--- src/rtl/mem_access_unit.sv ---
`default_nettype none
// ============================================================================
//  Module      : mem_access_unit
//  Description : MEM-stage data-memory access unit. Turns the stage's
//                load/store request into a handshaked memory transaction,
//                steers byte lanes, extends load data and stalls the
//                pipeline until the memory responds or the wait limit hits.
//  Revision    : 1.0  initial release
// ============================================================================
module mem_access_unit #(
  parameter int WAIT_LIMIT = 0
) (
  input  logic        clk,
  input  logic        rst,
  input  logic        memMemRead,
  input  logic        memMemWrite,
  input  logic [1:0]  memSize,
  input  logic        memSigned,
  input  logic [31:0] memAluOut,
  input  logic [31:0] memWriteData,
  output logic [31:0] memMemOut,
  output logic        memStall,
  output logic        memAddrErr,
  output logic        memBusErr,
  output logic        dmemReq,
  output logic        dmemWe,
  output logic [29:0] dmemAddr,
  output logic [3:0]  dmemBe,
  output logic [31:0] dmemWdata,
  input  logic [31:0] dmemRdata,
  input  logic        dmemReady
);

  // A zero limit disables the abort path entirely.
  localparam logic        HAS_LIMIT = (WAIT_LIMIT != 0);
  // The abort fires during the WAIT_LIMIT-th REQ cycle, i.e. when the
  // counter (cleared on entry) has counted WAIT_LIMIT-1 completed cycles.
  localparam logic [31:0] LIMIT_M1  = HAS_LIMIT ? 32'(WAIT_LIMIT - 1) : 32'd0;

  typedef enum logic [1:0] {
    IDLE = 2'd0,
    REQ  = 2'd1,
    DONE = 2'd2
  } state_t;

  state_t       state;
  state_t       state_nxt;

  logic         is_byte;
  logic         is_half;
  logic         mem_op;
  logic         misalign;
  logic         access;
  logic         enter_req;
  logic         leave_req;
  logic         timeout;
  logic [15:0]  wait_cnt;

  logic [3:0]   be_nxt;
  logic [31:0]  wdata_nxt;

  // Load attributes latched with the request so the capture does not depend
  // on the stage inputs staying put.
  logic         ld_is_load;
  logic [1:0]   ld_size;
  logic         ld_signed;
  logic [1:0]   ld_off;

  logic [7:0]   lane_byte;
  logic [15:0]  lane_half;
  logic [31:0]  load_val;

  assign is_byte = (memSize == 2'b00);
  assign is_half = (memSize == 2'b01);
  assign mem_op  = memMemRead | memMemWrite;

  // Alignment check: halves need addr[0]=0, words (and size 11) need addr[1:0]=0.
  always_comb begin
    misalign = 1'b0;
    if (is_half) begin
      misalign = memAluOut[0];
    end else if (!is_byte) begin
      misalign = (memAluOut[1:0] != 2'b00);
    end
  end

  assign memAddrErr = mem_op & misalign;
  assign access     = mem_op & ~misalign;

  assign timeout = HAS_LIMIT && ({16'd0, wait_cnt} >= LIMIT_M1);

  // State register; reset abandons any transaction in flight.
  always_ff @(posedge clk or posedge rst) begin
    if (rst) begin
      state <= IDLE;
    end else begin
      state <= state_nxt;
    end
  end

  // Next-state and handshake outputs; a ready response wins over a timeout.
  always_comb begin
    state_nxt = state;
    memStall  = 1'b0;
    dmemReq   = 1'b0;
    case (state)
      IDLE: begin
        if (access) state_nxt = REQ;
      end
      REQ: begin
        dmemReq = 1'b1;
        if (dmemReady || timeout) state_nxt = DONE;
      end
      DONE: begin
        state_nxt = access ? REQ : IDLE;
      end
      default: begin
        state_nxt = IDLE;
      end
    endcase
    memStall = access & (state != DONE);
  end

  assign enter_req = (state != REQ) && (state_nxt == REQ);
  assign leave_req = (state == REQ) && (state_nxt == DONE);

  // Store lane steering; loads always fetch the full word.
  always_comb begin
    be_nxt    = 4'b1111;
    wdata_nxt = 32'd0;
    if (memMemWrite) begin
      if (is_byte) begin
        be_nxt    = 4'b0001 << memAluOut[1:0];
        wdata_nxt = {4{memWriteData[7:0]}};
      end else if (is_half) begin
        be_nxt    = memAluOut[1] ? 4'b1100 : 4'b0011;
        wdata_nxt = {2{memWriteData[15:0]}};
      end else begin
        be_nxt    = 4'b1111;
        wdata_nxt = memWriteData;
      end
    end
  end

  // Request registers: loaded on entry to REQ, held through REQ, zeroed on exit.
  always_ff @(posedge clk or posedge rst) begin
    if (rst) begin
      dmemWe     <= 1'b0;
      dmemAddr   <= 30'd0;
      dmemBe     <= 4'd0;
      dmemWdata  <= 32'd0;
      ld_is_load <= 1'b0;
      ld_size    <= 2'b00;
      ld_signed  <= 1'b0;
      ld_off     <= 2'b00;
    end else if (enter_req) begin
      dmemWe     <= memMemWrite;
      dmemAddr   <= memAluOut[31:2];
      dmemBe     <= be_nxt;
      dmemWdata  <= wdata_nxt;
      ld_is_load <= memMemRead & ~memMemWrite;
      ld_size    <= memSize;
      ld_signed  <= memSigned;
      ld_off     <= memAluOut[1:0];
    end else if (leave_req) begin
      dmemWe     <= 1'b0;
      dmemBe     <= 4'd0;
      dmemWdata  <= 32'd0;
    end
  end

  // Wait counter: cleared on entry to REQ, counts REQ cycles, saturates.
  always_ff @(posedge clk or posedge rst) begin
    if (rst) begin
      wait_cnt <= 16'd0;
    end else if (enter_req) begin
      wait_cnt <= 16'd0;
    end else if ((state == REQ) && (wait_cnt != 16'hFFFF)) begin
      wait_cnt <= wait_cnt + 16'd1;
    end
  end

  // Pick the addressed lane from the returned word and extend it.
  always_comb begin
    lane_byte = 8'd0;
    case (ld_off)
      2'd0:    lane_byte = dmemRdata[7:0];
      2'd1:    lane_byte = dmemRdata[15:8];
      2'd2:    lane_byte = dmemRdata[23:16];
      default: lane_byte = dmemRdata[31:24];
    endcase
    lane_half = ld_off[1] ? dmemRdata[31:16] : dmemRdata[15:0];
    if (ld_size == 2'b00) begin
      load_val = {{24{ld_signed & lane_byte[7]}}, lane_byte};
    end else if (ld_size == 2'b01) begin
      load_val = {{16{ld_signed & lane_half[15]}}, lane_half};
    end else begin
      load_val = dmemRdata;
    end
  end

  // Load result only changes when a load completes with a ready response.
  always_ff @(posedge clk or posedge rst) begin
    if (rst) begin
      memMemOut <= 32'd0;
    end else if ((state == REQ) && dmemReady && ld_is_load) begin
      memMemOut <= load_val;
    end
  end

  // Bus-error pulse covers exactly the DONE cycle following an abort.
  always_ff @(posedge clk or posedge rst) begin
    if (rst) begin
      memBusErr <= 1'b0;
    end else begin
      memBusErr <= (state == REQ) && !dmemReady && timeout;
    end
  end

endmodule
`default_nettype wire

--- config.mk ---
export PLATFORM = ihp-sg13g2
export DESIGN_NAME = mem_access_unit
export DESIGN_NICKNAME = d
export VERILOG_FILES = /design/src/rtl/mem_access_unit.sv
export SDC_FILE = /design/constraint.sdc
export NUM_CORES = 1
export LEC_CHECK = 0
export BUFFER_PORTS_ARGS = -buffer_cell sg13g2_buf_2
export CAP_MARGIN = 10
export CORE_UTILIZATION = 46
export DETAILED_ROUTE_END_ITERATION = 10
export GPL_ROUTABILITY_DRIVEN = 0
export PLACE_DENSITY = 0.78
export SLEW_MARGIN = 20
export SYNTH_ARGS = -nofsm -noshare
export SYNTH_HDL_FRONTEND = slang
export SYNTH_SLANG_ARGS = --single-unit
--- constraint.sdc ---
create_clock -name clk -period 2.1 [get_ports clk]
set_input_delay 0.21 -clock clk [delete_from_list [all_inputs] [get_ports clk]]
set_output_delay 0.21 -clock clk [all_outputs]
set_load 0.05 [all_outputs]
==> results of run 1 <==
[through the flow]
stage | cells | instance area [sq um] | setup WS, ps
after floorplan | 571 | 9810 | 745
after global placement | 798 | 11600 | 603
after detailed placement | 798 | 11600 | 499
after CTS | 820 | 12400 | 640
after global routing | 820 | 12400 | 449
final | 820 | 12400 | 603
[kinds of logic (layout without fill, tap and decap cells)]
family	Yosys count	count (layout)	synth area share [%]
AO/OA/AOI/OAI	167	167	16.6
buffers and inverters	91	340	8.12
flip-flops	107	107	53.4
multiplexers	34	34	6.70
other	1	1	0.0740
AND/OR/NAND/NOR	171	171	15.1
[flip-flops by register name, indices dropped and copies added (netlist names)]
| signal | flops |
|---|---|
| dmemWdata | 32 |
| ld_signed | 1 |
| dmemWe | 1 |
| dmemBe | 4 |
| memMemOut | 32 |
| ld_is_load | 1 |
| ld_off | 2 |
| ld_size | 2 |
| dmemAddr | 30 |
| state | 2 |
[power by group through the flow]
| stage | clock network (uW) | registers, uW | logic, uW |
|---|---|---|---|
| 2_1_floorplan | 0 | 4810 | 841 |
| 3_3_place_gp | 0 | 3860 | 2530 |
| 3_5_place_dp | 0 | 3880 | 2570 |
| 4_1_cts | 1750 | 3860 | 2580 |
| 5_1_grt | 1820 | 3910 | 2720 |
| 6_report | 1730 | 3850 | 2580 |
[worst max-delay path: cells and delay by family (launching register included)]
kind                   cells  cell delay [ps]
AND/OR/NAND/NOR            3              850
buffers and inverters      1              240
flip-flops                 1              200
AO/OA/AOI/OAI              1               70
[worst max path at each step]
| stage | start | end | slack (ps) |
|---|---|---|---|
| 4_1_cts | state[0]$_DFF_PP0_ | memMemOut[19]$_DFFE_PP0P_ | 640 |
| 3_5_place_dp | memSize[1] | dmemAddr[27]$_DFFE_PP0P_ | 500 |
| 3_3_place_gp | memSize[1] | dmemAddr[20]$_DFFE_PP0P_ | 600 |
| 2_1_floorplan | rst | dmemAddr[0]$_DFFE_PP0P_ | 750 |
| 5_1_grt | state[0]$_DFF_PP0_ | memMemOut[19]$_DFFE_PP0P_ | 450 |
| 6_report | state[0]$_DFF_PP0_ | memMemOut[17]$_DFFE_PP0P_ | 600 |
[final cells by class]
class                      instances  area, sq um  share of cell area (%)
timing repair buffer             275         2380                    19.2
multi-input combinational        372         3760                    30.4
clock buffer                      17          749                    6.04
inverter                          43          236                    1.90
clock inverter                     5         27.2                   0.219
tie                                1         7.26                  0.0585
sequential                       107         5240                    42.3
[layout by cell type, fill, tap and decap left out]
master / n
buf_2: 205
dfrbpq_1: 107
buf_1: 69
o21ai_1: 67
a21oi_1: 59
nand2_1: 55
inv_1: 47
mux2_1: 32
nor2_1: 28
nand3_1: 21
nand2b_1: 20
a22oi_1: 20
a21o_1: 19
nor2b_1: 16
buf_16: 16
nand4_1: 9
or2_1: 6
or4_1: 6
nor2_2: 3
and4_1: 2
nand3b_1: 2
a221oi_1: 2
mux4_1: 2
nand2_2: 1
and2_1: 1
inv_2: 1
nor4_1: 1
tielo: 1
buf_8: 1
buf_4: 1
[routing by layer]
| layer | GRT usage, % | wire length [um] | vias up | part of all wire (%) |
|---|---|---|---|---|
| Metal5 | 0 | 0 | - | 0 |
| Metal4 | 0.0684 | 638 | 0 | 2.7 |
| Metal3 | 15.3 | 10700 | 133 | 45 |
| Metal2 | 24.3 | 12700 | 2227 | 53 |
| Metal1 | - | - | 2525 | - |
==> results_dict.tcl, run 1 <==
set metrics [dict create \
    status "finished, violations left" \
    failed_checks "fanout limit" \
    worstReg2RegStart "state[0]$_DFF_PP0_" \
    areaGrowthSynthToFinish_pct 26.4 \
    hpwl_um 19700 \
    ys_ff_latch 107 \
    synth_area_per_cell_sq_um 17.2 \
    grt_pass1_wl_um 36400 \
    drive_gt1_share_pct 27.8 \
    yosysMostFrequentCell "dfrbpq_1" \
    total_power_uw 8160 \
    fin_worst_skew_ps 3.81 \
    r2r-end "memMemOut[17]$_DFFE_PP0P_" \
    seqPwrFrac_pct 47.2 \
    cts_buffers 17 \
    finalNetCount 921 \
    synth_area_leader_cell "dfrbpq_1" \
    core_sq_um 20900 \
    vias_per_cell 5.96 \
    slew_violations 0 \
    hold_violations 0 \
    synth.area.top_cells "dfrbpq_1 (53%), o21ai_1 (6.2%), mux2_1 (5.9%)" \
    cts_tree "done" \
    ff2ff_path_depth 5 \
    regToRegSetupSlack_ps 600 \
    wl_per_cell_um 29.3 \
    drc 0 \
    startpoint_type "flop" \
    maxCapViolCount 0 \
    whs_ps 107 \
    num_io_pins 207 \
    ys_warn_count 1 \
    setup_violations 0 \
    rsz0062_at_grt "no" \
    p_sw_uw 2580 \
    max_freq_ghz 0.668 \
    root_buffer "buf_8" \
    finalCritPeriodShare_pct 71.3 \
    slew_headroom_pct 83.8 \
    pwr-share-clk_pct 21.2 \
    synth_commonest_cells "dfrbpq_1 (107), o21ai_1 (67), a21oi_1 (59)" \
    synth_nets 675 \
    holdPathEnd "dmemAddr[17]$_DFFE_PP0P_" \
    p_int_uw 5580 \
    yosys.area.top_type_share_pct 53.4 \
    yosysUniqueCellTypes 29 \
    grt.total_usage_pct 9.64 \
    die_x_um 181 \
    antenna_found_initial 0 \
    yosysSeqAreaShare_pct 53.4 \
    gr-total-overflow 0 \
    path_cells "nand3b_1 > nor2_2 > nand4_1 > buf_1 > o21ai_1" \
    cp.required_ps 2260 \
    power.density_nw_per_um2 658 \
    drt_iter0_drc 435 \
    cts_setup_buffers 0 \
    clk_pin_slew_ps 30 \
    cts_hold_buf 0 \
    synthesis.area_sq_um 9810 \
    critPathKind "reg -> reg" \
    p_sw_share_pct 31.7 \
    post_cts_resized 0 \
    tightest_slew_ps 406 \
    vias 4885 \
    min_path_cells 2 \
    hold_path.class "in -> reg" \
    final_util_pct 59.4 \
    finalCriticalPeriod_ps 1500 \
    cts_sinks 107 \
    cp.arrival_ps 1650 \
    grt_max_degree 17 \
    dieArea_sq_um 32800 \
    drtPass1Iterations 5 \
    fillers 1104 \
    num_rows 38 \
    cts-htree-levels 4 \
    diodes 0 \
    wl_um 24100 \
    critical_path.endpoint_type "flop" \
    initial_utilization_pct 47.0 \
    ir_worst_vdd_mv 6.17 \
    combPwrFrac_pct 31.6 \
    crit_path_top_delay_cell "nand4_1" \
    clkLatencyLatePin_ps 290 \
    io_buffers 205 \
    synth-main-ff-cell "dfrbpq_1" \
    leakage_uw 0.617 \
    path_max_fanout 8 \
    grt_pass1_vias 5147 \
    min_from "memAluOut[19]" \
    critPathMaxStageDelay_ps 380 \
    die_y_um 181 \
    drv_fanout 1 \
    tap_cells 0 \
    syn_inst 571 \
    drtAntennaViolNets 0 \
    cts.path.max_buffers 2 \
    tns_ps 0 \
]
Note: power is estimated with default switching activity, not from simulation.
==> run 2, diff against run 1 <==
Settings changed: ABC_AREA set to 1, CORE_UTILIZATION 46 to 52, PLACE_DENSITY 0.78 to 0.83.
Clock period 2.1 ns to 1.4 ns, I/O delays scaled along.
==> run 2 against run 1 <==
Final cell count up 18%. Highest routed layer is now Metal5. Sequential share of layout area decreased by 2.2 points. Clock power grew 49%. The run still ends with fanout limit unresolved. Critical endpoint is now memMemOut[12]$_DFFE_PP0P_. Sequential power grew 51%. Synthesized cell count is 20% higher.
==> results_dict.tcl, run 2 <==
set metrics [dict create \
    clkLatencyLatePin_ps 290 \
    finalNetCount 1067 \
    diodes 0 \
    num_io_pins 207 \
    yosysSeqAreaShare_pct 52.1 \
    path_max_fanout 8 \
    synth_area_leader_cell "dfrbpq_1" \
    slew_headroom_pct 85.5 \
    wl_um 24000 \
    syn_inst 688 \
    num_rows 36 \
    tightest_slew_ps 364 \
    cp.required_ps 1570 \
    root_buffer "buf_8" \
    synth-main-ff-cell "dfrbpq_1" \
    startpoint_type "flop" \
    initial_utilization_pct 53.3 \
    post_cts_resized 0 \
    yosysUniqueCellTypes 21 \
    wl_metal3_um 10400 \
    drtPass1Iterations 4 \
    grt.total_usage_pct 10.4 \
    synth_commonest_cells "nand2_1 (145), dfrbpq_1 (107), o21ai_1 (70)" \
    vias_per_cell 5.57 \
    critPathKind "reg -> reg" \
    grt_pass1_wl_um 36100 \
    drv_fanout 1 \
    dpl_cell_area_sq_um 12100 \
    critical_path.endpoint_type "flop" \
    design_area_sq_um 13100 \
    gr-total-overflow 0 \
    multi_input_area_sq_um 3980 \
    hold_violations 0 \
    leakage_uw 0.457 \
    wl_metal2_um 12300 \
    layout_commonest_cell "buf_2" \
    die_y_um 174 \
    cts_hold_buf 12 \
    mostFrequentLayoutCells "buf_2 (211), nand2_1 (145), dfrbpq_1 (107)" \
    core_sq_um 18900 \
    drt_iter0_drc 231 \
    cts_tree "done" \
    cts_buffers 17 \
    drc 0 \
    regToRegSetupSlack_ps 170 \
    finalCriticalPeriod_ps 1230 \
    grt_max_degree 17 \
    drive_gt1_share_pct 27.4 \
    yosysMostFrequentCell "nand2_1" \
    cts_setup_buffers 0 \
    whs_ps 12.2 \
    setup_violations 0 \
    tns_ps 0 \
    wl_per_cell_um 24.9 \
    die_x_um 174 \
    wl_metal4_um 1330 \
    cp.arrival_ps 1400 \
    dieArea_sq_um 30300 \
    tap_cells 0 \
    synth.area.top_cells "dfrbpq_1 (52%), nand2_1 (10%), o21ai_1 (6.3%)" \
    synth_area_per_cell_sq_um 14.6 \
    drtAntennaViolNets 0 \
    areaGrowthSynthToFinish_pct 29.9 \
    cts.path.max_buffers 2 \
    final_util_pct 69.3 \
    power.density_nw_per_um2 952 \
    maxCapViolCount 0 \
    finalCritPeriodShare_pct 88.2 \
    rsz0062_at_grt "no" \
    cts-htree-levels 4 \
    cts_sinks 107 \
    fin_worst_skew_ps 3.92 \
    status "finished, violations left" \
    vias 5377 \
    fillers 925 \
    ys_ff_latch 107 \
    ir_worst_vdd_mv 14.2 \
    slew_violations 0 \
    hold_path.class "in -> reg" \
    clk_pin_slew_ps 30 \
    grt_pass1_vias 5389 \
    ys_warn_count 1 \
    failed_checks "fanout limit" \
    reg.largest.list "dmemWdata: 32 flops, memMemOut: 32 flops, dmemAddr: 30 flops" \
    max_freq_ghz 0.810 \
    synthesis.area_sq_um 10100 \
    synth_nets 792 \
    antenna_found_initial 0 \
    io_buffers 205 \
    seq_area_sq_um 5240 \
    yosys.area.top_type_share_pct 52.1 \
    hpwl_um 19400 \
]
[run 2: cell count changes after synthesis, moves of 13 or more]
cell | previous run | this run
a21o_1 | 19 | 0
nand2_1 | 55 | 145
nor2_1 | 28 | 60
inv_1 | 43 | 64
mux2_1 | 32 | 0
a21oi_1 | 59 | 46
nor3_1 | 0 | 16
nand3_1 | 21 | 47
nor2b_2 | 0 | 21
a22oi_1 | 20 | 1
nand2b_1 | 20 | 42
[run 2: cells by family after synthesis]
family | share of synthesized area, %
AOI/OAI and AO/OA | 10.6
buffers and inverters | 8.33
DFF | 52.1
other | 0.0721
and+or+nand+nor | 29.0
[run 2: cell type report]
type / instances / area share, %
clock buffer: 17 / 5.73
clock inverter: 5 / 0.208
inverter: 70 / 3.01
multi-input combinational: 469 / 30.4
sequential: 107 / 40.1
tie: 1 / 0.0555
timing repair buffer: 297 / 20.5
[run 2: final timing paths]
kind                                           startpoint  cells after the start                         to
max in group asynchronous                             rst                      4   dmemWdata[4]$_DFFE_PP0P_
min in group asynchronous                             rst                      2    dmemAddr[3]$_DFFE_PP0P_
worst max-delay path                   state[0]$_DFF_PP0_                      9  memMemOut[12]$_DFFE_PP0P_
worst min register to register  dmemWdata[16]$_DFFE_PP0P_                      2  dmemWdata[16]$_DFFE_PP0P_
worst max register to register         state[0]$_DFF_PP0_                      9  memMemOut[12]$_DFFE_PP0P_
worst min-delay path                        memAluOut[21]                      3   dmemAddr[19]$_DFFE_PP0P_
[run 2: through the flow]
stage | instances | worst slack (ps) | total power [uW]
after global placement | 931 | 189 | 9800
after detailed placement | 931 | 130 | 9870
after global routing | 966 | 21.8 | 12900
after floorplan | 688 | 115 | 8610
final | 966 | 166 | 12400
after CTS | 965 | 172 | 12500
[run 2: where the power goes]
part | total (uW) | switching [uW] | internal (uW)
registers | 5830 | 367 | 5460
clock network | 2580 | 861 | 1720
logic | 4040 | 2760 | 1270
total | 12400 | 3990 | 8450
[run 2: critical path, stage by stage, from the launching register on]
cell and delay (ps):
dfrbpq_1 210, inv_2 40, nor2_2 70, nand2_1 80, inv_1 50, nand2_1 210
buf_2 170, buf_1 120, a21oi_1 90, a21oi_1 70
[run 2: per-layer routing]
metal	GRT usage, %	part of all wire, %	vias to the layer above
Metal5	0	0.0042	-
Metal1	-	-	2812
Metal3	16.0	43	178
Metal2	26.4	51	2385
Metal4	0.597	5.5	2
==> run 3, diff against run 2 <==
Settings changed: ABC_AREA 1 to not set, CORE_MARGIN set to 22, CORE_UTILIZATION 52 to 51, PLACE_DENSITY 0.83 to 0.82.
==> run 3 against run 2 <==
Die area rose by 10%. Global-route usage fell by 0.22 points. Final cell count fell by 10%. Register-to-register slack barely moved. The run still ends with fanout limit unresolved. Sequential share of layout area rose by 0.98 points.
==> results_dict.tcl, run 3 (same netlist as run 1, synthesis figures left out) <==
set metrics [dict create \
    status "finished, violations left" \
    failed_checks "fanout limit" \
    setup_violations 0 \
    grt_max_degree 17 \
    critical_path.endpoint_type "output port" \
    gr-total-overflow 0 \
    critPathMaxStageDelay_ps 360 \
    whs_ps 7.66 \
    power.density_nw_per_um2 890 \
    wl_per_cell_um 29.8 \
    areaGrowthSynthToFinish_pct 30.1 \
    slew_violations 0 \
    hold_path.class "in -> reg" \
    worstReg2RegStart "ld_off[1]$_DFFE_PP0P_" \
    min_from "memWriteData[4]" \
    reg.largest.list "dmemWdata: 32 flops, memMemOut: 32 flops, dmemAddr: 30 flops" \
    p_sw_uw 3770 \
    wl_um 25800 \
    die_x_um 183 \
    drt_iter0_drc 342 \
    wl_metal3_um 11600 \
    path_cells "dlygate4sd3_1 > buf_2 > o21ai_1 > buf_1 > nand3_1 > a21oi_1 > buf_2" \
    cp.arrival_ps 1170 \
    startpoint_type "input pin" \
    drive_gt1_share_pct 27.7 \
    tns_ps 0 \
    pwr-share-clk_pct 14.1 \
    cts_buffers 17 \
    path_max_fanout 5 \
    grt_pass1_wl_um 38400 \
    finalCritPeriodShare_pct 93.3 \
    cts_hold_buf 37 \
    crit_path_top_delay_cell "dlygate4sd3_1" \
    die_y_um 183 \
    vias_per_cell 5.98 \
    diodes 0 \
    initial_utilization_pct 52.2 \
    layout_commonest_cell "buf_2" \
    clkLatencyLatePin_ps 340 \
    cp.required_ps 1260 \
    wl_metal4_um 749 \
    rsz0062_at_grt "no" \
    antenna_found_initial 0 \
    critPathKind "in -> out" \
    crit_buf_inv 4 \
    cts-htree-levels 4 \
    cts_tree "done" \
    leakage_uw 0.472 \
    drv_fanout 1 \
    hold_violations 0 \
    fin_worst_skew_ps 5.09 \
    io_buffers 205 \
    cts_sinks 107 \
    drc 0 \
    seqPwrFrac_pct 51.0 \
    clk_pin_slew_ps 40 \
    tap_cells 0 \
    path_common_cell "buf_2" \
    finalCriticalPeriod_ps 1310 \
    core_sq_um 18800 \
    cts_setup_buffers 0 \
    post_cts_resized 0 \
    hpwl_um 20500 \
    drtAntennaViolNets 0 \
    cts.path.max_buffers 2 \
    dieArea_sq_um 33400 \
    num_rows 36 \
    slew_headroom_pct 86.5 \
    grt.total_usage_pct 10.2 \
    ir_worst_vdd_mv 11.0 \
    wl_metal2_um 13400 \
    p_int_uw 7590 \
    grt_pass1_vias 5381 \
    mostFrequentLayoutCells "buf_2 (215), dfrbpq_1 (107), o21ai_1 (67)" \
    maxCapViolCount 0 \
    p_sw_share_pct 33.2 \
    drtPass1Iterations 5 \
    max_freq_ghz 0.766 \
    root_buffer "buf_4" \
    cp-startpoint "memAluOut[0]" \
    critPathTopFamily "buffers and inverters" \
    tightest_slew_ps 338 \
    combPwrFrac_pct 34.9 \
    num_io_pins 207 \
    finalNetCount 967 \
    vias 5181 \
]
==> run 3: final timing paths <==
kind / end / slack [ps] / cells after the start
max: memStall / 90 / 7
min in group asynchronous: dmemAddr[6]$_DFFE_PP0P_ / 50 / 2
min: dmemWdata[4]$_DFFE_PP0P_ / 8 / 3
max in group asynchronous: dmemAddr[27]$_DFFE_PP0P_ / 880 / 4
min reg2reg: memMemOut[5]$_DFFE_PP0P_ / 290 / 2
max reg2reg: memMemOut[18]$_DFFE_PP0P_ / 170 / 6
==> run 3: cell type report <==
class	instances	area (sq um)
Fill cell	898	6050
Sequential cell	107	5240
Multi-Input combinational cell	372	3760
Timing Repair Buffer	321	3100
Clock buffer	17	392
Inverter	43	236
Clock inverter	5	27.2
Tie cell	1	7.26
==> run 3: power groups by stage <==
stage	sequential (uW)	combinational, uW	clock [uW]
4_1_cts	5780	3970	1630
3_3_place_gp	5790	3820	0
6_report	5790	3970	1600
2_1_floorplan	7210	1260	0
5_1_grt	5860	4210	1750
3_5_place_dp	5820	3900	0
==> run 3: worst min-delay path, delay by kind of cell <==
family | cells | cell delay, ps
and+or+nand+nor | 1 | 40
AOI/OAI and AO/OA | 1 | 50
buffers and inverters | 1 | 80
==> run 3: through the flow <==
step / cells / utilization, % / total power [uW] / cell area [sq um] / setup slack, ps
after global routing: 866 / 67.9 / 11800 / 12800 / 38.0
after global placement: 806 / 62.3 / 9620 / 11700 / 235
after floorplan: 571 / - / 8480 / 9810 / 115
after detailed placement: 806 / 62.3 / 9720 / 11700 / 154
after CTS: 865 / 67.8 / 11400 / 12700 / 103
final: 866 / 67.9 / 11400 / 12800 / 94.3
==> run 3: layer usage <==
metal   GRT usage [%]  part of all wire, %
Metal5              0                    0
Metal3           16.1                   45
Metal2           25.6                   52
Metal4          0.176                  2.9
